Note: the PDK is modified. The flow below ran on IHP SG13G2 with a modified .lib file, in which the cells' delays, pin capacitances and power were randomly rescaled. The results are therefore not those of the original IHP SG13G2. The other PDK files (.lef, .gds, wire RC) are unchanged.

$ cat config.mk
export PLATFORM = ihp-sg13g2
export DESIGN_NAME = alu_unit
export DESIGN_NICKNAME = d
export VERILOG_FILES = /design/src/rtl/cpu_pkg.sv /design/src/rtl/shift_add_mul8.sv /design/src/rtl/alu_unit.sv
export SDC_FILE = /design/constraint.sdc
export NUM_CORES = 1
export LEC_CHECK = 0
export BUFFER_PORTS_ARGS = -buffer_cell sg13g2_buf_2
export CAP_MARGIN = 40
export CORE_UTILIZATION = 45
export CTS_CLUSTER_SIZE = 5
export DETAILED_ROUTE_END_ITERATION = 8
export LIB_FILES = /design/modified/sg13g2_stdcell_typ_1p20V_25C.lib
export PLACE_DENSITY = 0.62
export SLEW_MARGIN = 40
export SYNTH_ARGS = -nofsm -noshare
export SYNTH_HDL_FRONTEND = slang
export SYNTH_HIERARCHICAL = 1
export SYNTH_SLANG_ARGS = --single-unit
$ cat constraint.sdc
create_clock -name clk -period 1.9 [get_ports clk]
set_input_delay 0.095 -clock clk [delete_from_list [all_inputs] [get_ports clk]]
set_output_delay 0.095 -clock clk [all_outputs]
set_load 0.05 [all_outputs]
$ cat src/rtl/cpu_pkg.sv
// rtl/cpu_pkg.sv - shared opcodes, FSM encoding and default datapath width
package cpu_pkg;

  localparam int DEFAULT_WIDTH = 8;

  localparam logic [2:0] OP_ADD = 3'b000;
  localparam logic [2:0] OP_SUB = 3'b001;
  localparam logic [2:0] OP_AND = 3'b010;
  localparam logic [2:0] OP_OR  = 3'b011;
  localparam logic [2:0] OP_XOR = 3'b100;
  localparam logic [2:0] OP_SHL = 3'b101;
  localparam logic [2:0] OP_SHR = 3'b110;
  localparam logic [2:0] OP_MUL = 3'b111;

  typedef enum logic {
    ST_IDLE    = 1'b0,
    ST_MUL_RUN = 1'b1
  } state_e;

endpackage

$ cat src/rtl/shift_add_mul8.sv
// rtl/shift_add_mul8.sv - iterative shift-add multiplier, one partial product per step
module shift_add_mul8
  import cpu_pkg::*;
#(
  parameter int WIDTH = DEFAULT_WIDTH,
  parameter int ITER  = WIDTH
) (
  input  logic                 clk,
  input  logic                 reset,
  input  logic                 load_i,
  input  logic                 step_i,
  input  logic [WIDTH-1:0]     a_i,
  input  logic [WIDTH-1:0]     b_i,
  output logic                 done_o,
  output logic [2*WIDTH-1:0]   product_o
);

  localparam int CW = (ITER > 1) ? $clog2(ITER) : 1;

  logic [2*WIDTH-1:0] acc_q;
  logic [2*WIDTH-1:0] acc_d;
  logic [2*WIDTH-1:0] mcand_q;
  logic [WIDTH-1:0]   mplier_q;
  logic [CW-1:0]      cnt_q;

  // Accumulator value after the current step; exposed so the last step's add is included
  always_comb begin
    acc_d = acc_q;
    if (mplier_q[0]) begin
      acc_d = acc_q + mcand_q;
    end
  end

  assign product_o = acc_d;
  assign done_o    = step_i && (cnt_q == CW'(ITER - 1));

  // Load clears the accumulator and captures operands; each step consumes one multiplier bit
  always_ff @(posedge clk or posedge reset) begin
    if (reset) begin
      acc_q    <= '0;
      mcand_q  <= '0;
      mplier_q <= '0;
      cnt_q    <= '0;
    end else if (load_i) begin
      acc_q    <= '0;
      mcand_q  <= {{WIDTH{1'b0}}, a_i};
      mplier_q <= b_i;
      cnt_q    <= '0;
    end else if (step_i) begin
      acc_q    <= acc_d;
      mcand_q  <= mcand_q << 1;
      mplier_q <= mplier_q >> 1;
      cnt_q    <= cnt_q + CW'(1);
    end
  end

endmodule

$ cat src/rtl/alu_unit.sv
// rtl/alu_unit.sv - multi-cycle ALU stage with save pulse, flags and busy
module alu_unit
  import cpu_pkg::*;
#(
  parameter int WIDTH    = DEFAULT_WIDTH,
  parameter int MUL_ITER = WIDTH
) (
  input  logic             clk,
  input  logic             reset,
  input  logic             start,
  input  logic [2:0]       opcode,
  input  logic [WIDTH-1:0] a,
  input  logic [WIDTH-1:0] b,
  output logic [WIDTH-1:0] alu_out,
  output logic             save,
  output logic             busy,
  output logic             carry,
  output logic             zero
);

  state_e             state_q, state_d;
  logic [WIDTH-1:0]   alu_out_q, res_d;
  logic               carry_q, carry_d;
  logic               zero_q;
  logic               save_q;
  logic               done_vld;
  logic               mul_load, mul_step, mul_done;
  logic [2*WIDTH-1:0] mul_prod;
  logic [WIDTH:0]     sum_w, diff_w;

  assign sum_w  = {1'b0, a} + {1'b0, b};
  assign diff_w = {1'b0, a} - {1'b0, b};

  shift_add_mul8 #(
    .WIDTH (WIDTH),
    .ITER  (MUL_ITER)
  ) u_mul (
    .clk       (clk),
    .reset     (reset),
    .load_i    (mul_load),
    .step_i    (mul_step),
    .a_i       (a),
    .b_i       (b),
    .done_o    (mul_done),
    .product_o (mul_prod)
  );

  // Next state, multiplier control and the result/flags to commit on completion
  always_comb begin
    state_d  = state_q;
    mul_load = 1'b0;
    mul_step = 1'b0;
    done_vld = 1'b0;
    res_d    = alu_out_q;
    carry_d  = carry_q;
    case (state_q)
      ST_IDLE: begin
        if (start) begin
          if (opcode == OP_MUL) begin
            mul_load = 1'b1;
            state_d  = ST_MUL_RUN;
          end else begin
            done_vld = 1'b1;
            case (opcode)
              OP_ADD:  begin res_d = sum_w[WIDTH-1:0];  carry_d = sum_w[WIDTH];  end
              OP_SUB:  begin res_d = diff_w[WIDTH-1:0]; carry_d = diff_w[WIDTH]; end
              OP_AND:  begin res_d = a & b;             carry_d = 1'b0;          end
              OP_OR:   begin res_d = a | b;             carry_d = 1'b0;          end
              OP_XOR:  begin res_d = a ^ b;             carry_d = 1'b0;          end
              OP_SHL:  begin res_d = {a[WIDTH-2:0], 1'b0}; carry_d = a[WIDTH-1]; end
              OP_SHR:  begin res_d = {1'b0, a[WIDTH-1:1]}; carry_d = a[0];       end
              default: begin res_d = '0;                carry_d = 1'b0;          end
            endcase
          end
        end
      end
      ST_MUL_RUN: begin
        mul_step = 1'b1;
        if (mul_done) begin
          done_vld = 1'b1;
          res_d    = mul_prod[WIDTH-1:0];
          carry_d  = |mul_prod[2*WIDTH-1:WIDTH];
          state_d  = ST_IDLE;
        end
      end
      default: state_d = ST_IDLE;
    endcase
  end

  // State register; result and flags only change on the edge that raises save
  always_ff @(posedge clk or posedge reset) begin
    if (reset) begin
      state_q   <= ST_IDLE;
      alu_out_q <= '0;
      carry_q   <= 1'b0;
      zero_q    <= 1'b0;
      save_q    <= 1'b0;
    end else begin
      state_q <= state_d;
      save_q  <= done_vld;
      if (done_vld) begin
        alu_out_q <= res_d;
        carry_q   <= carry_d;
        zero_q    <= (res_d == '0);
      end
    end
  end

  assign alu_out = alu_out_q;
  assign save    = save_q;
  assign busy    = (state_q == ST_MUL_RUN);
  assign carry   = carry_q;
  assign zero    = zero_q;

endmodule

$ cat ihp-sg13g2_excerpts/config.mk
# From ihp-sg13g2/config.mk (excerpt)
# The design's config.mk overrides what is set with ?=.
export DONT_USE_CELLS += \
sg13g2_lgcp_1 \
sg13g2_sighold \
sg13g2_slgcp_1 \
sg13g2_dfrbp_2
export IO_PLACER_V ?= Metal2
export IO_PLACER_H ?= Metal3
export CORE_MARGIN ?= 17.5
export PLACE_DENSITY ?= 0.65
export MIN_ROUTING_LAYER    ?= Metal2
export MAX_ROUTING_LAYER    ?= Metal5
$ cat ihp-sg13g2_excerpts/tech.lef
# From ihp-sg13g2/lef/sg13g2_tech.lef (excerpt)
LAYER Metal2
  TYPE ROUTING ;
  DIRECTION VERTICAL ;
  PITCH 0.48 ;
  WIDTH 0.20 ;
END Metal2
LAYER Metal3
  TYPE ROUTING ;
  DIRECTION HORIZONTAL ;
  PITCH 0.42 ;
  WIDTH 0.20 ;
END Metal3
LAYER Metal4
  TYPE ROUTING ;
  DIRECTION VERTICAL ;
  PITCH 0.48 ;
  WIDTH 0.20 ;
END Metal4
LAYER Metal5
  TYPE ROUTING ;
  DIRECTION HORIZONTAL ;
  PITCH 0.42 ;
  WIDTH 0.20 ;
END Metal5
# From ihp-sg13g2/lef/sg13g2_stdcell.lef (excerpt)
SITE CoreSite
  CLASS CORE ;
  SIZE 0.48 BY 3.78 ;
END CoreSite
$ cat ihp-sg13g2_excerpts/setRC.tcl
# From ihp-sg13g2/setRC.tcl (excerpt)
# kohm/um and pF/um, for estimates until the routed wires are extracted.
set_layer_rc -layer Metal2 -resistance 2.53519E-03 -capacitance 1.69121E-04
set_layer_rc -layer Metal3 -resistance 1.54329E-03 -capacitance 1.82832E-04
set_layer_rc -layer Metal4 -resistance 6.31424E-04 -capacitance 1.66454E-04
set_layer_rc -layer Metal5 -resistance 6.84051E-04 -capacitance 8.57431E-05
set_wire_rc -signal -resistance 2.07259E-03 -capacitance 1.73072E-04
set_wire_rc -clock -resistance 2.48603E-03 -capacitance 1.44812E-04
$ cat ihp-sg13g2_excerpts/modified/cells.lib
/* modified .lib: these are not the original PDK's values */
/* An excerpt, not the whole library; the values are the modified ones that the flow read. It holds,
   for a selection of cell families, the type with the most instances after synthesis (run 1). It
   also covers part of the worst setup path after synthesis (run 1). Delay tables are given for some
   arcs of that path, cut to the rows and columns near its slews and loads. Where several tables fit
   an arc's edges, the slowest sets its delay; tables that set no delay on this path are left out.
   The other tables are samples, cut to their first index points. Other cells, attributes and tables
   are omitted. */
/* /design/modified/sg13g2_stdcell_typ_1p20V_25C.lib (modified) */
library (sg13g2_stdcell_typ_1p20V_25C) {
  delay_model : table_lookup;
  capacitive_load_unit (1,pf);
  leakage_power_unit : "1pW";
  time_unit : "1ns";
  voltage_unit : "1V";
  input_threshold_pct_fall : 50;
  input_threshold_pct_rise : 50;
  nom_voltage : 1.2;
  output_threshold_pct_fall : 50;
  output_threshold_pct_rise : 50;
  slew_lower_threshold_pct_fall : 20;
  slew_lower_threshold_pct_rise : 20;
  slew_upper_threshold_pct_fall : 80;
  slew_upper_threshold_pct_rise : 80;
  power_lut_template (POWER_7x7ds1) {
    variable_1 : input_transition_time;
    variable_2 : total_output_net_capacitance;
  }
  lu_table_template (TIMING_DELAY_7x7ds1) {
    variable_1 : input_net_transition;
    variable_2 : total_output_net_capacitance;
  }
  power_lut_template (passive_POWER_7x1ds1) {
    variable_1 : input_transition_time;
  }
  cell (sg13g2_a21oi_1) {
    area : 9.072;
    cell_leakage_power : 97.3055;
    pin (Y) {
      direction : "output";
      function : "!((A1*A2)+B1)";
      max_capacitance : 0.3;
    }
    pin (A1) {
      direction : "input";
      capacitance : 0.00213988;
    }
    pin (A2) {
      direction : "input";
      capacitance : 0.00216514;
    }
    pin (B1) {
      direction : "input";
      capacitance : 0.00204359;
    }
  }
  cell (sg13g2_a221oi_1) {
    area : 14.5152;
    pin (Y) {
      direction : "output";
      function : "!((A1*A2)+(B1*B2)+C1)";
      max_capacitance : 0.3;
      timing () {
        related_pin : "B2";
        timing_sense : negative_unate;
        timing_type : combinational;
        when : "(A1 * !A2 * B1 * !C1)";
        cell_rise (TIMING_DELAY_7x7ds1) {
          index_1 ("0.0186, 0.0966, 0.174");
          index_2 ("0.001, 0.0234");
          values ( \
            "0.0794286, 0.227106", \
            "0.100838, 0.249817", \
            "0.116542, 0.269612" \
          );
        }
      }
    }
    pin (A1) {
      direction : "input";
      capacitance : 0.00210625;
    }
    pin (A2) {
      direction : "input";
      capacitance : 0.00213175;
    }
    pin (B1) {
      direction : "input";
      capacitance : 0.00207642;
    }
    pin (B2) {
      direction : "input";
      capacitance : 0.00214462;
    }
    pin (C1) {
      direction : "input";
      capacitance : 0.00202769;
    }
  }
  cell (sg13g2_and2_1) {
    area : 9.072;
    cell_leakage_power : 145.867;
    pin (X) {
      direction : "output";
      function : "(A*B)";
      max_capacitance : 0.3;
      timing () {
        related_pin : "A";
        timing_sense : positive_unate;
        timing_type : combinational;
        cell_rise (TIMING_DELAY_7x7ds1) {
          index_1 ("0.0186, 0.0966, 0.174");
          index_2 ("0.001, 0.0234");
          values ( \
            "0.0417674, 0.0851017", \
            "0.0620469, 0.105994", \
            "0.0753549, 0.119823" \
          );
        }
      }
    }
    pin (A) {
      direction : "input";
      capacitance : 0.00203405;
    }
    pin (B) {
      direction : "input";
      capacitance : 0.0020289;
    }
  }
  cell (sg13g2_buf_1) {
    area : 7.2576;
    cell_leakage_power : 103.698;
    pin (X) {
      direction : "output";
      function : "A";
      max_capacitance : 0.3;
    }
    pin (A) {
      direction : "input";
      capacitance : 0.00169754;
    }
  }
  cell (sg13g2_buf_4) {
    area : 14.5152;
    pin (X) {
      direction : "output";
      function : "A";
      max_capacitance : 1.2;
      timing () {
        related_pin : "A";
        timing_sense : positive_unate;
        timing_type : combinational;
        cell_fall (TIMING_DELAY_7x7ds1) {
          index_1 ("0.0186, 0.0966");
          index_2 ("0.001, 0.0936, 0.156");
          values ( \
            "0.0443357, 0.0899187, 0.115062", \
            "0.07089, 0.117189, 0.142444" \
          );
        }
      }
    }
    pin (A) {
      direction : "input";
      capacitance : 0.00277661;
    }
  }
  cell (sg13g2_dfrbpq_1) {
    area : 48.9888;
    cell_leakage_power : 770.879;
    pin (Q) {
      direction : "output";
      function : "IQ";
      max_capacitance : 0.3;
      timing () {
        related_pin : "CLK";
        timing_sense : non_unate;
        timing_type : rising_edge;
        cell_fall (TIMING_DELAY_7x7ds1) {
          index_1 ("0.0186, 0.0966, 0.174");
          index_2 ("0.001, 0.0234");
          values ( \
            "0.0802282, 0.108741", \
            "0.0997849, 0.128364", \
            "0.112932, 0.141496" \
          );
        }
      }
    }
    pin (CLK) {
      direction : "input";
      capacitance : 0.00235423;
      internal_power () {
        rise_power (passive_POWER_7x1ds1) {
          index_1 ("0.0186, 0.0966");
          values ( \
            "0.0169016, 0.0163106" \
          );
        }
      }
    }
    pin (D) {
      direction : "input";
      capacitance : 0.00120668;
    }
    pin (RESET_B) {
      direction : "input";
      capacitance : 0.00432366;
    }
    ff (IQ,IQN) {
      clear : "RESET_B'";
      clocked_on : "CLK";
      next_state : "D";
    }
  }
  cell (sg13g2_inv_1) {
    area : 5.4432;
    cell_leakage_power : 76.2339;
    pin (Y) {
      direction : "output";
      function : "!(A)";
      max_capacitance : 0.3;
      timing () {
        related_pin : "A";
        timing_sense : negative_unate;
        timing_type : combinational;
        cell_rise (TIMING_DELAY_7x7ds1) {
          index_1 ("0.0186, 0.0966, 0.174");
          index_2 ("0.001, 0.0234");
          values ( \
            "0.0117219, 0.0483912", \
            "0.022705, 0.072606", \
            "0.0281918, 0.0917871" \
          );
        }
      }
    }
    pin (A) {
      direction : "input";
      capacitance : 0.00298215;
    }
  }
  cell (sg13g2_mux2_1) {
    area : 18.144;
    cell_leakage_power : 221.705;
    pin (X) {
      direction : "output";
      function : "(!S*A0)+(S*A1)";
      max_capacitance : 0.3;
      timing () {
        related_pin : "S";
        timing_sense : negative_unate;
        timing_type : combinational;
        when : "(A0 * !A1)";
        cell_fall (TIMING_DELAY_7x7ds1) {
          index_1 ("0.0186, 0.0966, 0.174, 0.3294");
          index_2 ("0.001, 0.0234");
          values ( \
            "0.0887085, 0.130998", \
            "0.110075, 0.152318", \
            "0.12369, 0.165858", \
            "0.14322, 0.185448" \
          );
        }
      }
    }
    pin (A0) {
      direction : "input";
      capacitance : 0.00216883;
    }
    pin (A1) {
      direction : "input";
      capacitance : 0.00225;
    }
    pin (S) {
      direction : "input";
      capacitance : 0.00393924;
    }
  }
  cell (sg13g2_nand2_1) {
    area : 7.2576;
    cell_leakage_power : 73.9335;
    pin (Y) {
      direction : "output";
      function : "!(A*B)";
      max_capacitance : 0.3;
      internal_power () {
        related_pin : "B";
        rise_power (POWER_7x7ds1) {
          index_1 ("0.0186, 0.0966, 0.174");
          index_2 ("0.001, 0.0234, 0.039");
          values ( \
            "0.00257032, 0.00276473, 0.00273221", \
            "0.00236931, 0.00258536, 0.0025922", \
            "0.0025226, 0.0025041, 0.00255299" \
          );
        }
      }
    }
    pin (A) {
      direction : "input";
      capacitance : 0.00213559;
    }
    pin (B) {
      direction : "input";
      capacitance : 0.00220381;
    }
  }
  cell (sg13g2_nand4_1) {
    area : 10.8864;
    pin (Y) {
      direction : "output";
      function : "!(A*B*C*D)";
      max_capacitance : 0.3;
      timing () {
        related_pin : "D";
        timing_sense : negative_unate;
        timing_type : combinational;
        cell_fall (TIMING_DELAY_7x7ds1) {
          index_1 ("0.0186, 0.0966");
          index_2 ("0.001, 0.0234");
          values ( \
            "0.0696833, 0.219148", \
            "0.091387, 0.243587" \
          );
        }
      }
    }
    pin (A) {
      direction : "input";
      capacitance : 0.00212456;
    }
    pin (B) {
      direction : "input";
      capacitance : 0.00222765;
    }
    pin (C) {
      direction : "input";
      capacitance : 0.00224151;
    }
    pin (D) {
      direction : "input";
      capacitance : 0.00221951;
    }
  }
  cell (sg13g2_nor2_1) {
    area : 7.2576;
    cell_leakage_power : 87.8989;
    pin (Y) {
      direction : "output";
      function : "!(A+B)";
      max_capacitance : 0.3;
    }
    pin (A) {
      direction : "input";
      capacitance : 0.00319271;
    }
    pin (B) {
      direction : "input";
      capacitance : 0.00306501;
    }
  }
  cell (sg13g2_nor4_1) {
    area : 10.8864;
    pin (Y) {
      direction : "output";
      function : "!(A+B+C+D)";
      max_capacitance : 0.3;
      timing () {
        related_pin : "D";
        timing_sense : negative_unate;
        timing_type : combinational;
        cell_rise (TIMING_DELAY_7x7ds1) {
          index_1 ("0.0186, 0.0966");
          index_2 ("0.001, 0.0234");
          values ( \
            "0.0705696, 0.337277", \
            "0.094783, 0.362498" \
          );
        }
      }
    }
    pin (A) {
      direction : "input";
      capacitance : 0.00313609;
    }
    pin (B) {
      direction : "input";
      capacitance : 0.00315315;
    }
    pin (C) {
      direction : "input";
      capacitance : 0.00312095;
    }
    pin (D) {
      direction : "input";
      capacitance : 0.00297422;
    }
  }
  cell (sg13g2_o21ai_1) {
    area : 9.072;
    cell_leakage_power : 131.706;
    pin (Y) {
      direction : "output";
      function : "!((A1+A2)*B1)";
      max_capacitance : 0.3;
      timing () {
        related_pin : "A2";
        timing_sense : negative_unate;
        timing_type : combinational;
        cell_fall (TIMING_DELAY_7x7ds1) {
          index_1 ("0.0186, 0.0966, 0.174");
          index_2 ("0.001, 0.0234");
          values ( \
            "0.0251663, 0.0855507", \
            "0.040042, 0.107994", \
            "0.0481736, 0.126497" \
          );
        }
      }
      internal_power () {
        related_pin : "B1";
        rise_power (POWER_7x7ds1) {
          index_1 ("0.0186, 0.0966");
          index_2 ("0.001, 0.0234");
          values ( \
            "0.00236481, 0.00308194", \
            "0.00215065, 0.00275236" \
          );
        }
      }
    }
    pin (A1) {
      direction : "input";
      capacitance : 0.00323669;
    }
    pin (A2) {
      direction : "input";
      capacitance : 0.00320698;
    }
    pin (B1) {
      direction : "input";
      capacitance : 0.00308124;
    }
  }
  cell (sg13g2_or2_1) {
    area : 9.072;
    cell_leakage_power : 101.108;
    pin (X) {
      direction : "output";
      function : "(A+B)";
      max_capacitance : 0.3;
      timing () {
        related_pin : "A";
        timing_sense : positive_unate;
        timing_type : combinational;
        cell_fall (TIMING_DELAY_7x7ds1) {
          index_1 ("0.0186, 0.0966, 0.174");
          index_2 ("0.001, 0.0234, 0.039");
          values ( \
            "0.0574915, 0.0975731, 0.11991", \
            "0.0756946, 0.116286, 0.138643", \
            "0.0884089, 0.130044, 0.152573" \
          );
        }
      }
    }
    pin (A) {
      direction : "input";
      capacitance : 0.00180219;
    }
    pin (B) {
      direction : "input";
      capacitance : 0.0016769;
    }
  }
  cell (sg13g2_xnor2_1) {
    area : 14.5152;
    cell_leakage_power : 161.657;
    pin (Y) {
      direction : "output";
      function : "!(A^B)";
      max_capacitance : 0.3;
      timing () {
        related_pin : "B";
        timing_sense : positive_unate;
        timing_type : combinational;
        when : "A";
        cell_fall (TIMING_DELAY_7x7ds1) {
          index_1 ("0.0186, 0.0966");
          index_2 ("0.001, 0.0234, 0.039");
          values ( \
            "0.0453221, 0.10281, 0.142892", \
            "0.0654935, 0.124501, 0.164722" \
          );
        }
      }
    }
    pin (A) {
      direction : "input";
      capacitance : 0.00444121;
    }
    pin (B) {
      direction : "input";
      capacitance : 0.00401976;
    }
  }
}
# results with the modified .lib
; ---- Cells and area after synthesis (run 1), for the excerpt's cell types
[synth_cells_by_type]
columns = lib_cell, count, area_um2
row1 = nand2_1, 86, 624.2
row2 = o21ai_1, 65, 589.7
row3 = nor2_1, 63, 457.2
row4 = dfrbpq_1, 55, 2694.4
row5 = a21oi_1, 50, 453.6
row6 = and2_1, 34, 308.4
row7 = xnor2_1, 32, 464.5
row8 = inv_1, 26, 141.5
row9 = buf_1, 25, 181.4
row10 = a221oi_1, 19, 275.8
row11 = nand4_1, 17, 185.1
row12 = mux2_1, 12, 217.7
row13 = buf_4, 10, 145.2
row14 = or2_1, 8, 72.6
row15 = nor4_1, 3, 32.7
row16 = other types (22), 155, 1755.9
row17 = total, 660, 8599.8

; ---- Cell delays on the worst setup path before layout (run 1)
; OpenSTA, ideal clock, no wires.
[synth_path_start]
kind = register to register
launch_clock_arrival_ns = 0.0000
[synth_path_arcs]
columns = lib_cell, pins, edges, in_slew_ns, load_pF, cell_delay_ns
row1 = dfrbpq_1, CLK to Q, rise to fall, 0.0000, 0.0190, 0.0985
row2 = nor2_2, A to Y, fall to rise, 0.0344, 0.0068, 0.0611
row3 = o21ai_1, A2 to Y, rise to fall, 0.0480, 0.0083, 0.0513
row4 = a221oi_1, A1 to Y, fall to rise, 0.0438, 0.0112, 0.1537
row5 = a221oi_1, A2 to Y, rise to fall, 0.1533, 0.0107, 0.1138
row6 = a21o_1, B1 to X, fall to fall, 0.0887, 0.0027, 0.0918
row7 = buf_4, A to X, fall to fall, 0.0204, 0.0151, 0.0519
row8 = nand4_1, C to Y, fall to rise, 0.0190, 0.0023, 0.0314
row9 = nand4_1, D to Y, rise to fall, 0.0302, 0.0050, 0.0998
row10 = or2_1, A to X, fall to fall, 0.0790, 0.0061, 0.0808
row11 = a221oi_1, B2 to Y, fall to rise, 0.0232, 0.0080, 0.1266
row12 = mux2_1, S to X, rise to fall, 0.1241, 0.0040, 0.1206
row13 = xnor2_1, B to Y, fall to fall, 0.0244, 0.0018, 0.0488
row14 = or4_1, C to X, fall to fall, 0.0209, 0.0029, 0.1080
row15 = nor4_1, D to Y, fall to rise, 0.0258, 0.0022, 0.0870
row16 = a221oi_1, B2 to Y, rise to fall, 0.0997, 0.0012, 0.0605
[synth_path_end]
t_arrival_ns = 1.3856
required_ns = 1.8347
path_slack_ns = 0.4492

# results with the modified .lib
==> impl_summary.md, run 1 <==
Timing
The worst path meets setup with 0.285 ns of slack. Hold is met by 0.0693 ns. The final setup skew is 0.00632 ns. The number of hold violations in the final report is 0.

Setup total negative slack on the finished layout was measured at 0 ns. The final period demand of the worst path is 1.62 ns. In this run the tightest slew margin relative to its limit is 84.6%. The number of setup violations in the final report is 0. Static timing analysis puts the maximum clock frequency at 0.619 GHz. The max-fanout violation count came to 0.

The count of pins over their slew limit was 0. Setup repair after global routing left no endpoint under its margin. At the pin with the least slew margin, the transition time is 0.387 ns. After layout, the worst path uses 85.0% of the clock period.

Layout
The repair_antennas step left the layout with diodes totalling 0. The most common cell after layout, fill and taps aside is nand2_1. Compared with the post-synthesis result, the final layout area differs by 4.35%. The share of layout cells above drive strength 1 is 7.68%. The filler cell count in the final layout is 1191.

The final net count is 739. In the layout the commonest cells are nand2_1 (86), o21ai_1 (65), nor2_1 (63).

Worst hold path
The number of cells traversed by the worst hold path is 3. The hold path startpoint is b[2]. The path with the worst hold slack has its endpoint at u_mul/mplier_q[2].

The path class of the tightest hold or removal check is input port to flop.

Worst setup path
For flop-to-flop paths, the worst setup slack is 0.28 ns. The critical setup path kind is flop to flop. The endpoint identified for the worst register-to-register timing path is carry. The biggest fanout along the worst timing path is 7. The startpoint identified for the worst register-to-register timing path is u_mul/mcand_q[1]. For the worst setup path, the data required time is 1.99 ns. Measured in cells, the most critical reg-to-reg path has a length of 14. The endpoint type of the worst setup path is a flop. The worst setup path is launched from a flop. STA puts the critical path data arrival time at 1.70 ns.

Power
Summed over all nets, the switching power comes to 1510 uW. The internal power of the cells totals 4430 uW. Of the total power, registers draw 60.9%.

The clock network burns 7.4% of the power. Combinational logic is responsible for 31.7% of the overall power. The switching power as a share of total power is 25.4%.

The total power divided by cell area is 662 nW/um^2. The total power draw is 5940 uW. IR analysis of the VDD net gives a maximum drop of 21200 uV.

In this run the static leakage power is 0.624 uW.

Floorplanning
The total area inside the core boundary comes to 18700 sq um. 34 I/O pins were placed. The floorplan die height is 173 um. The die covers 30000 sq um. The die extent in x is 173 um. The initial utilization of the core area, before any placement, comes to 45.9%. After floorplanning, the core was divided into 36 placement rows.

The design received a total of 0 well taps at floorplan.

Place
Timing analysis after detailed placement gives a worst setup slack of 0.294 ns. The post-detailed-placement half-perimeter wirelength is 14400 um. The final weighted congestion in routability-driven placement is 0.489. The count of input and output buffers is 33.

Routing
Detailed routing placed a total of 8600 um of wire on Metal3. The detailed-route wire length per cell is 25.0 um. The wire length on Metal4 is 523 um.

The first TritonRoute pass finished after 5 iterations. Summing over every cut layer, the via total after detailed routing is 4664. The routed wire length is 17900 um. The sum of routed wire segments on Metal2 is 8790 um.

The highest metal layer with signal wires is Metal4. Dividing the detail-routed via count by the number of cells gives 6.51. After the first detailed-routing iteration, the DRC count stood at 284. The number of remaining DRC errors is 0. The post-route antenna net violation count is 0.

Synth
The post-synthesis sequential element count is 55. The sequential fraction of the synthesis area is 31.3%. The number of distinct standard cells referenced by the synthesized netlist is 37.

The total of warnings raised by yosys is 4. Synthesis produced a netlist whose cell count is 660. The cell area that synthesis handed to floorplanning was 8600 sq um. The number of nets handed over by synthesis was 682. The post-synthesis area per instance is 13.0 sq um. The commonest register cell after synthesis is dfrbpq_1.

Clock tree
The number of buffers inserted during clock tree synthesis is 9. The clock drives 55 sinks. The CTS tree is built. Buffers inserted to repair hold after CTS numbered 0. The number of H-tree levels is 3. The clock tree buffer depth is 2. The root cell of the clock tree is buf_4. The clock latency at the later pin of the worst-skew pair is 0.16 ns. The post-CTS setup repair buffer count is 0. In this run, post-CTS repair resized a total of 0 instances. Clock-pin slew was measured on the worst setup and hold paths at 0.03 ns.

GRT
The first global-routing pass estimated 28900 um of wire. Entering global routing, the biggest net connects 9 pins. The initial antenna violation count is 0. Global routing consumed, over all layers together, 8.09% of the routing resources. After global routing the overflow that remains totals 0. The number of global-route vias before repair is 4624.

Status
The run finished with clean final reports.

Job
The number of max-cap violations is 0.
[power by group through the flow]
stage	sequential, uW	combinational [uW]	clock [uW]
2_1_floorplan	3710	1350	0
3_3_place_gp	3630	1850	0
3_5_place_dp	3640	1870	0
4_1_cts	3620	1880	453
5_1_grt	3670	2070	502
6_report	3620	1880	439
[worst max path at each step]
| stage | to | from |
|---|---|---|
| final | carry | u_mul/mcand_q[1] |
| after floorplan | carry | u_mul/mcand_q[1] |
| after global routing | carry | u_mul/mcand_q[1] |
| after CTS | carry | u_mul/mcand_q[1] |
| after detailed placement | carry | u_mul/mcand_q[1] |
| after global placement | carry | u_mul/mcand_q[1] |
[Yosys cell counts (all sizes together) (21+ instances only)]
cell / n / area share (%)
nor2: 64 / 5.4
and2: 34 / 3.6
o21ai: 65 / 6.9
dfrbpq: 55 / 31
xnor2: 32 / 5.4
nor2b: 21 / 2.2
a21oi: 53 / 5.8
inv: 26 / 1.6
nand2: 88 / 7.5
nand2b: 28 / 3.1
buf: 43 / 5.6
[critical path: stages (launching register included)]
cell and delay (ns):
dfrbpq_1 0.11, nor2_2 0.07, o21ai_1 0.07, a221oi_1 0.14, a221oi_1 0.13, nand2b_2 0.15, nand4_1 0.06, nand4_1 0.13
or2_1 0.10, a221oi_1 0.14, mux2_1 0.12, xnor2_1 0.05, or4_1 0.11, nor4_1 0.10, a221oi_1 0.07
[logic make-up after synthesis]
group | share of synthesized area [%]
AND/OR/NAND/NOR | 31.9
AO/OA/AOI/OAI | 18.5
buffers and inverters | 7.22
flip-flops | 31.3
XOR/XNOR | 8.27
multiplexers | 2.76
[registers in the layout, indices dropped and copies added, names as in the netlist, 3 cells and up]
name,cells
u_mul/cnt_q,3
u_mul/mplier_q,8
u_mul/acc_q,16
alu_out,8
u_mul/mcand_q,16
[final cells by class]
cell class              instances  area, sq um  area share [%]
repair buffers                 89          708            7.89
clock buffers                  10          145            1.62
inverters                      26          142            1.58
multi-input cells             536         5290            58.9
flip-flops and latches         55         2690            30.0
[metal layers]
| metal | vias to the layer above | GRT usage [%] |
|---|---|---|
| Metal5 | - | 0 |
| Metal4 | 0 | 0 |
| Metal3 | 109 | 13.6 |
| Metal2 | 2147 | 19.4 |
| Metal1 | 2408 | - |
[through the flow]
stage	instance area (sq um)	util [%]	instances
global placement	8830	47.1	706
finish	8970	47.9	716
detailed placement	8830	47.1	706
CTS	8970	47.9	716
global route	8970	47.9	716
floorplan	8600	-	660
Note: power is estimated with default switching activity, not from simulation.
==> inputs of run 2 (changes only) <==
- BUFFER_PORTS_ARGS: -buffer_cell sg13g2_buf_2 -> not set
- DONT_BUFFER_PORTS: not set -> 1
- PLACE_DENSITY: 0.62 -> 0.6
# results with the modified .lib
==> run 2 against run 1 <==
  * Die area unchanged
  * Highest routed layer unchanged
  * Global-route usage up 0.11 points
  * Sequential cell count is the same
  * Non-clock buffer count fell by 35
  * Power decreased by 1.3%
  * Worst hold slack got worse by 0.061 ns
  * Clock skew is 0.0020 ns higher
  * First-iteration DRC count decreased by 6.0%
  * Sequential share of layout area increased by 0.64 points
  * Cell count decreased by 4.9%
  * Clock power grew 3%
==> impl_summary.md, run 2 (synthesis results as in run 1) <==
Routing
The number of detailed-routing iterations run before antenna repair is 4 (was 5). The detailed-route wire length per cell was 27.0 um (was 25.0 um). The vias after detailed routing is 4546 (was 4664).

The routed wire length is 18400 um (was 17900 um). The number of vias per cell after detailed routing is 6.68 (was 6.51). The wire length on Metal4 was 630 um (was 523 um). The initial detailed-routing violation count is 267 (was 284). The sum of routed wire segments on Metal2 was 8940 um (was 8790 um). The number of remaining DRC errors is 0 (unchanged). The post-route antenna net violation count is 0 (unchanged).

The Metal3 wire length is 8780 um (was 8600 um).

Timing
The number of hold violations in the final report is 0 (unchanged). The achievable clock frequency is 0.603 GHz (was 0.619 GHz). The final setup skew is 0.00834 ns (was 0.00632 ns). The max-fanout violation count is 0 (unchanged). The headroom to the max-slew limit came to 84.5% (was 84.6%).

The final period demand of the worst path was 1.66 ns (was 1.62 ns). The count of pins over their slew limit is 0 (unchanged). The number of setup violations in the final report was 0 (unchanged).

Setup repair after global routing missed its margin: no (unchanged). The total negative setup slack came to 0 ns (unchanged). The final-layout worst hold slack is 0.00818 ns (was 0.0693 ns). The post-route clock period utilization is 87.3% (was 85.0%). The transition at the pin with the smallest max-transition slack is 0.388 ns (was 0.387 ns).

Worst setup path
The source of the worst register-to-register timing path is u_mul/mcand_q[1] (unchanged). The register-to-register setup slack is 0.24 ns (was 0.28 ns). The beginning of the critical path is u_mul/mcand_q[1] (unchanged). The most numerous cell on the critical path is a221oi_1 (unchanged). The cell count of the worst reg-to-reg path is 14 (unchanged). The element type at the critical path start is a flop (unchanged).

The delay of the slowest critical-path stage is 0.17 ns (was 0.15 ns). The critical setup path kind is flop to flop (unchanged). Ordered list of cells on the worst path: nor2_2 > o21ai_1 > a221oi_1 > a221oi_1 > nand2b_2 > nand4_1 > nand4_1 > or2_1 > a221oi_1 > mux2_1 > xnor2_1 > or4_1 > nor4_1 > a221oi_1 (unchanged).

The data arrival time of the worst path is 1.76 ns (was 1.70 ns). The data required time of the critical path is 2.00 ns (was 1.99 ns). The destination of the critical timing path is carry (unchanged). The logic depth of the worst setup path including buffers is 14 (unchanged). The total buffers and inverters traversed by the critical path was 0 (unchanged).

The biggest fanout along the worst timing path came to 7 (unchanged). The endpoint of the worst register-to-register path is carry (unchanged). The slowest library cell on the worst path was a221oi_1 (was nand2b_2).

The cell family with the largest share of critical-path delay is simple AND/OR/NAND/NOR gates (unchanged). The endpoint type of the worst setup path is a flop (unchanged).

Place
The final weighted congestion in routability-driven placement is 0.492 (was 0.489). The post-detailed-placement half-perimeter wirelength is 14000 um (was 14400 um). The count of input and output buffers is 0 (was 33).

The cell count after placement is 657 (was 706).

Layout
The filler-free cell count of the finished design is 681 (was 716). The layout-stage area growth over the synthesis result is 2.15% (was 4.35%). The most common cell after layout, fill and taps aside is nand2_1 (unchanged).

Biggest registers after layout: u_mul/acc_q (16), u_mul/mcand_q (16) (unchanged). The final antenna diode count is 0 (unchanged). The share of layout cells above drive strength 1 is 3.08% (was 7.68%). The final net count is 704 (was 739). Highest-count cells in the layout ignoring fill and taps: nand2_1 (86), o21ai_1 (65), nor2_1 (63) (unchanged). The filler cell count in the final layout is 1162 (was 1191).

GRT
The aggregate global routing overflow is 0 (unchanged). The total global-route track usage is 8.20% (was 8.09%). The global-route wire length before repair came to 29100 um (was 28900 um).

The number of global-route vias before repair is 4545 (was 4624). The initial antenna violation count is 0 (unchanged). The pin count of the biggest net entering global routing is 28 (was 9).

Clock tree
The number of buffers inserted during clock tree synthesis is 9 (unchanged). The CTS sink count is 55 (unchanged). The clock tree buffer depth is 2 (unchanged). The post-cts resize count was 0 (unchanged). The post-CTS setup repair buffer count is 0 (unchanged). The number of H-tree levels was 3 (unchanged). The clock latency at the later pin of the worst-skew pair was 0.16 ns (about the same). The number of buffers inserted for hold repair after clock tree synthesis is 8 (was 0). The CTS tree is built (unchanged). The root cell of the clock tree is buf_4 (unchanged). The register clock-pin slew on the reported worst setup and hold paths was 0.04 ns (was 0.03 ns).

Floorplanning
The total die area came to 30000 sq um (unchanged). The die extent in x is 173 um (unchanged). The initial core utilization is 45.9% (unchanged). The standard cell core area is 18700 sq um (unchanged). The well tap count was 0 (unchanged). The number of placement rows is 36 (unchanged). The floorplan die height is 173 um (unchanged). The number of I/O pins was 34 (unchanged).

Power
The total leakage power is 0.640 uW (was 0.624 uW). The total power divided by cell area is 667 nW/um^2 (was 662 nW/um^2). The highest ir drop seen on vdd came to 10200 uV (was 21200 uV).

Worst hold path
The number of cells traversed by the worst hold path came to 2 (was 3). The type of the most critical hold path was input port to flop (unchanged).

Status
Run status: complete, no violations (unchanged).

Job
The number of max-cap violations is 0 (unchanged).
[run 2: changes by cell type in the layout (fill, tap and decap cells not counted)]
cell / delta
buf_2: -34
dlygate4sd3_1: +14
buf_1: -15
[run 2: worst min-delay path by stage]
stage | start | end | slack, ns
CTS | a[3] | u_mul/mcand_q[3] | 0.000004
floorplan | u_mul/mplier_q[7] | u_mul/mplier_q[7] | 0.15
finish | a[4] | u_mul/mcand_q[4] | 0.008
global placement | u_mul/mplier_q[7] | u_mul/mplier_q[7] | 0.16
detailed placement | u_mul/mplier_q[7] | u_mul/mplier_q[7] | 0.16
global route | a[2] | u_mul/mcand_q[2] | 0.002
[run 2: area by class of cell]
cell class                 count  area, sq um  area share [%]
timing repair buffer          54          519            5.91
inverter                      26          142            1.61
sequential                    55         2690            30.7
clock buffer                  10          145            1.65
multi-input combinational    536         5290            60.2
[run 2: metal layers]
| metal | part of all wire [%] | global-route usage [%] |
|---|---|---|
| Metal4 | 3.4 | 0 |
| Metal2 | 49 | 19.2 |
| Metal3 | 48 | 14.2 |
| Metal5 | 0 | 0 |
[run 2: report_power, final]
part           switching, uW  internal [uW]
sequential               435           3360
combinational            816            793
clock                    236            218
[run 2: per-stage QoR]
step	power (uW)	worst slack (ns)	area, sq um	utilization [%]
2_1_floorplan	5060	0.449	8600	-
3_3_place_gp	5360	0.320	8410	44.9
3_5_place_dp	5400	0.243	8410	44.9
4_1_cts	5870	0.230	8690	46.3
5_1_grt	6160	0.0608	8790	46.9
6_report	5860	0.242	8790	46.9
==> inputs of run 3 (changes only) <==
--- a/config.mk
+++ b/config.mk
@@ -7,4 +7,5 @@
 export LEC_CHECK = 0
 export CAP_MARGIN = 40
+export CORE_MARGIN = 24
 export CORE_UTILIZATION = 45
 export CTS_CLUSTER_SIZE = 5
==> constraint.sdc (replaced) <==
create_clock -name clk -period 1.9 [get_ports clk]
set_input_delay 0 -clock clk [delete_from_list [all_inputs] [get_ports clk]]
set_output_delay 0 -clock clk [all_outputs]
set_load 0.05 [all_outputs]
# results with the modified .lib
==> run 3 against run 2 <==
  * Count of clock-buffer cells in the layout unchanged
  * Cell count is 0.73% higher
  * Register-to-register slack lost 0.02 ns
  * Maximum frequency decreased by 1.3%
  * Design area up 0.95%
  * Sequential cell count did not move
  * Core utilization rose by 1.6 points
  * Worst hold slack improved by 0.012 ns
  * Die area is 16% higher
  * Power up 0.13%
  * Combinational power is essentially flat
  * First-iteration DRC count is 15% higher
  * Critical path type unchanged
  * Largest cell class unchanged
  * Largest power group unchanged
==> impl_summary.md, run 3 (synthesis results as in run 1) <==
Timing
The slack of the critical path is 0.220 ns (was 0.242 ns). The total negative setup slack was 0 ns (unchanged). The headroom to the max-slew limit is 86.9% (was 84.5%). Setup repair after global routing missed its margin: no (unchanged). The final setup skew is 0.00634 ns (was 0.00834 ns). The number of hold violations in the final report came to 0 (unchanged).

The final-layout worst hold slack is 0.0203 ns (was 0.00818 ns). The transition at the pin with the smallest max-transition slack is 0.330 ns (was 0.388 ns). The count of pins over their slew limit is 0 (unchanged).

The number of setup violations in the final report was 0 (unchanged). The post-route clock period utilization is 88.4% (was 87.3%). The achievable clock frequency is 0.595 GHz (was 0.603 GHz). The max-fanout violation count is 0 (unchanged). The final period demand of the worst path came to 1.68 ns (was 1.66 ns).

Layout
The final antenna diode count is 0 (unchanged). The final net count is 709 (was 704). The filler cell count in the final layout came to 1123 (was 1162). Biggest registers after layout: u_mul/acc_q (16), u_mul/mcand_q (16) (unchanged). The design area is 8870 sq um (was 8790 sq um). The layout-stage area growth over the synthesis result is 3.12% (was 2.15%).

The utilization after layout is 48.5% (was 46.9%). The share of layout cells above drive strength 1 is 3.21% (was 3.08%). Highest-count cells in the layout ignoring fill and taps: nand2_1 (86), o21ai_1 (65), nor2_1 (63) (unchanged).

The most common cell after layout, fill and taps aside is nand2_1 (unchanged).

Clock tree
The clock latency at the later pin of the worst-skew pair is 0.15 ns (was 0.16 ns). The CTS tree is built (unchanged). The post-CTS setup repair buffer count is 0 (unchanged). The number of buffers inserted during clock tree synthesis came to 9 (unchanged).

The number of buffers inserted for hold repair after clock tree synthesis is 19 (was 8). The post-cts resize count is 0 (unchanged). The register clock-pin slew on the reported worst setup and hold paths is 0.04 ns (about the same).

The clock tree buffer depth is 2 (unchanged). The number of H-tree levels was 3 (unchanged). The CTS sink count is 55 (unchanged). The root cell of the clock tree is buf_4 (unchanged).

Floorplanning
The total die area came to 34700 sq um (was 30000 sq um). The well tap count came to 0 (unchanged). The die extent in x was 186 um (was 173 um).

The initial core utilization is 47.0% (was 45.9%). The standard cell core area is 18300 sq um (was 18700 sq um). The floorplan die height is 186 um (was 173 um). The number of I/O pins was 34 (unchanged). The number of placement rows is 35 (was 36).

Power
The total power divided by cell area is 661 nW/um^2 (was 667 nW/um^2). The total leakage power is 0.610 uW (was 0.640 uW). The highest ir drop seen on vdd came to 17900 uV (was 10200 uV).

Worst setup path
The critical setup path kind is flop to flop (unchanged). The element type at the critical path start is a flop (unchanged). The data arrival time of the worst path came to 1.77 ns (was 1.76 ns). The endpoint type of the worst setup path was a flop (unchanged). The data required time of the critical path is 1.99 ns (was 2.00 ns).

The source of the worst register-to-register timing path was u_mul/mcand_q[1] (unchanged). The biggest fanout along the worst timing path is 7 (unchanged). The register-to-register setup slack is 0.22 ns (was 0.24 ns). The endpoint of the worst register-to-register path is carry (unchanged).

The cell count of the worst reg-to-reg path came to 14 (unchanged).

Routing
The number of vias per cell after detailed routing was 6.75 (was 6.68). The post-route antenna net violation count is 0 (unchanged). The initial detailed-routing violation count was 308 (was 267).

The vias after detailed routing is 4633 (was 4546). The detailed-route wire length per cell is 27.0 um (about the same). The routed wire length came to 18500 um (was 18400 um). The sum of routed wire segments on Metal2 is 8780 um (was 8940 um).

The Metal3 wire length is 8980 um (was 8780 um). The number of detailed-routing iterations run before antenna repair is 5 (was 4). The wire length on Metal4 is 789 um (was 630 um). The number of remaining DRC errors is 0 (unchanged).

GRT
The number of global-route vias before repair is 4557 (was 4545). The initial antenna violation count is 0 (unchanged). The aggregate global routing overflow was 0 (unchanged). The global-route wire length before repair is 29400 um (was 29100 um). The pin count of the biggest net entering global routing was 28 (unchanged). The total global-route track usage came to 7.26% (was 8.20%).

Worst hold path
The destination of the worst hold path is alu_out[4] (was u_mul/mcand_q[4]). The hold path startpoint was opcode[1] (was a[4]). The number of cells traversed by the worst hold path is 4 (was 2). The type of the most critical hold path is input port to flop (unchanged).

Status
Run status: complete, no violations (unchanged).

Place
The post-detailed-placement half-perimeter wirelength is 14300 um (was 14000 um). The final weighted congestion in routability-driven placement is 0.495 (was 0.492). The pre-CTS setup slack came to 0.226 ns (was 0.243 ns).

The placed instance area was 8410 sq um (about the same). The count of input and output buffers is 0 (unchanged).

Job
The number of max-cap violations came to 0 (unchanged).
run 3: changes by cell type in the layout (fill, tap and decap cells not counted), sizes merged:
cell         before  now
dlygate4sd3      14   19
run 3: final cells by class:
class	count	area [sq um]	area share [%]
flip-flops and latches	55	2690	30.4
clock buffers	10	145	1.64
multi-input cells	536	5290	59.6
inverters	26	142	1.60
repair buffers	59	602	6.79
run 3: layer usage:
layer	track usage (%)	share of wire [%]
Metal2	17.1	47
Metal5	0	0
Metal4	0	4.3
Metal3	12.4	48
run 3: power breakdown:
| part | internal [uW] | switching [uW] |
|---|---|---|
| Combinational | 794 | 819 |
| Clock | 218 | 240 |
| Sequential | 3360 | 435 |
| Total | 4370 | 1490 |
run 3: how the worst max path moves through the flow:
stage                           from  endpoint  slack [ns]  depth (start not counted)
floorplan           u_mul/mcand_q[1]     carry        0.45                         15
global placement    u_mul/mcand_q[1]     carry        0.32                         14
detailed placement  u_mul/mcand_q[1]     carry        0.23                         14
CTS                   u_mul/acc_q[2]     carry        0.21                         14
global route        u_mul/mcand_q[1]     carry        0.07                         14
finish              u_mul/mcand_q[1]     carry        0.22                         14
run 3: stage by stage:
| step | instances | power, uW |
|---|---|---|
| after floorplan | 660 | 5060 |
| after global placement | 657 | 5360 |
| after detailed placement | 657 | 5410 |
| after CTS | 686 | 5890 |
| after global routing | 686 | 6170 |
| final | 686 | 5870 |
run 3: worst max-delay path, cell delays in order (launching register included):
cell	delay, ns
dfrbpq_1	0.11
nor2_2	0.07
o21ai_1	0.06
a221oi_1	0.15
a221oi_1	0.14
nand2b_2	0.15
nand4_1	0.06
nand4_1	0.14
or2_1	0.10
a221oi_1	0.17
mux2_1	0.13
xnor2_1	0.05
or4_1	0.11
nor4_1	0.11
a221oi_1	0.07
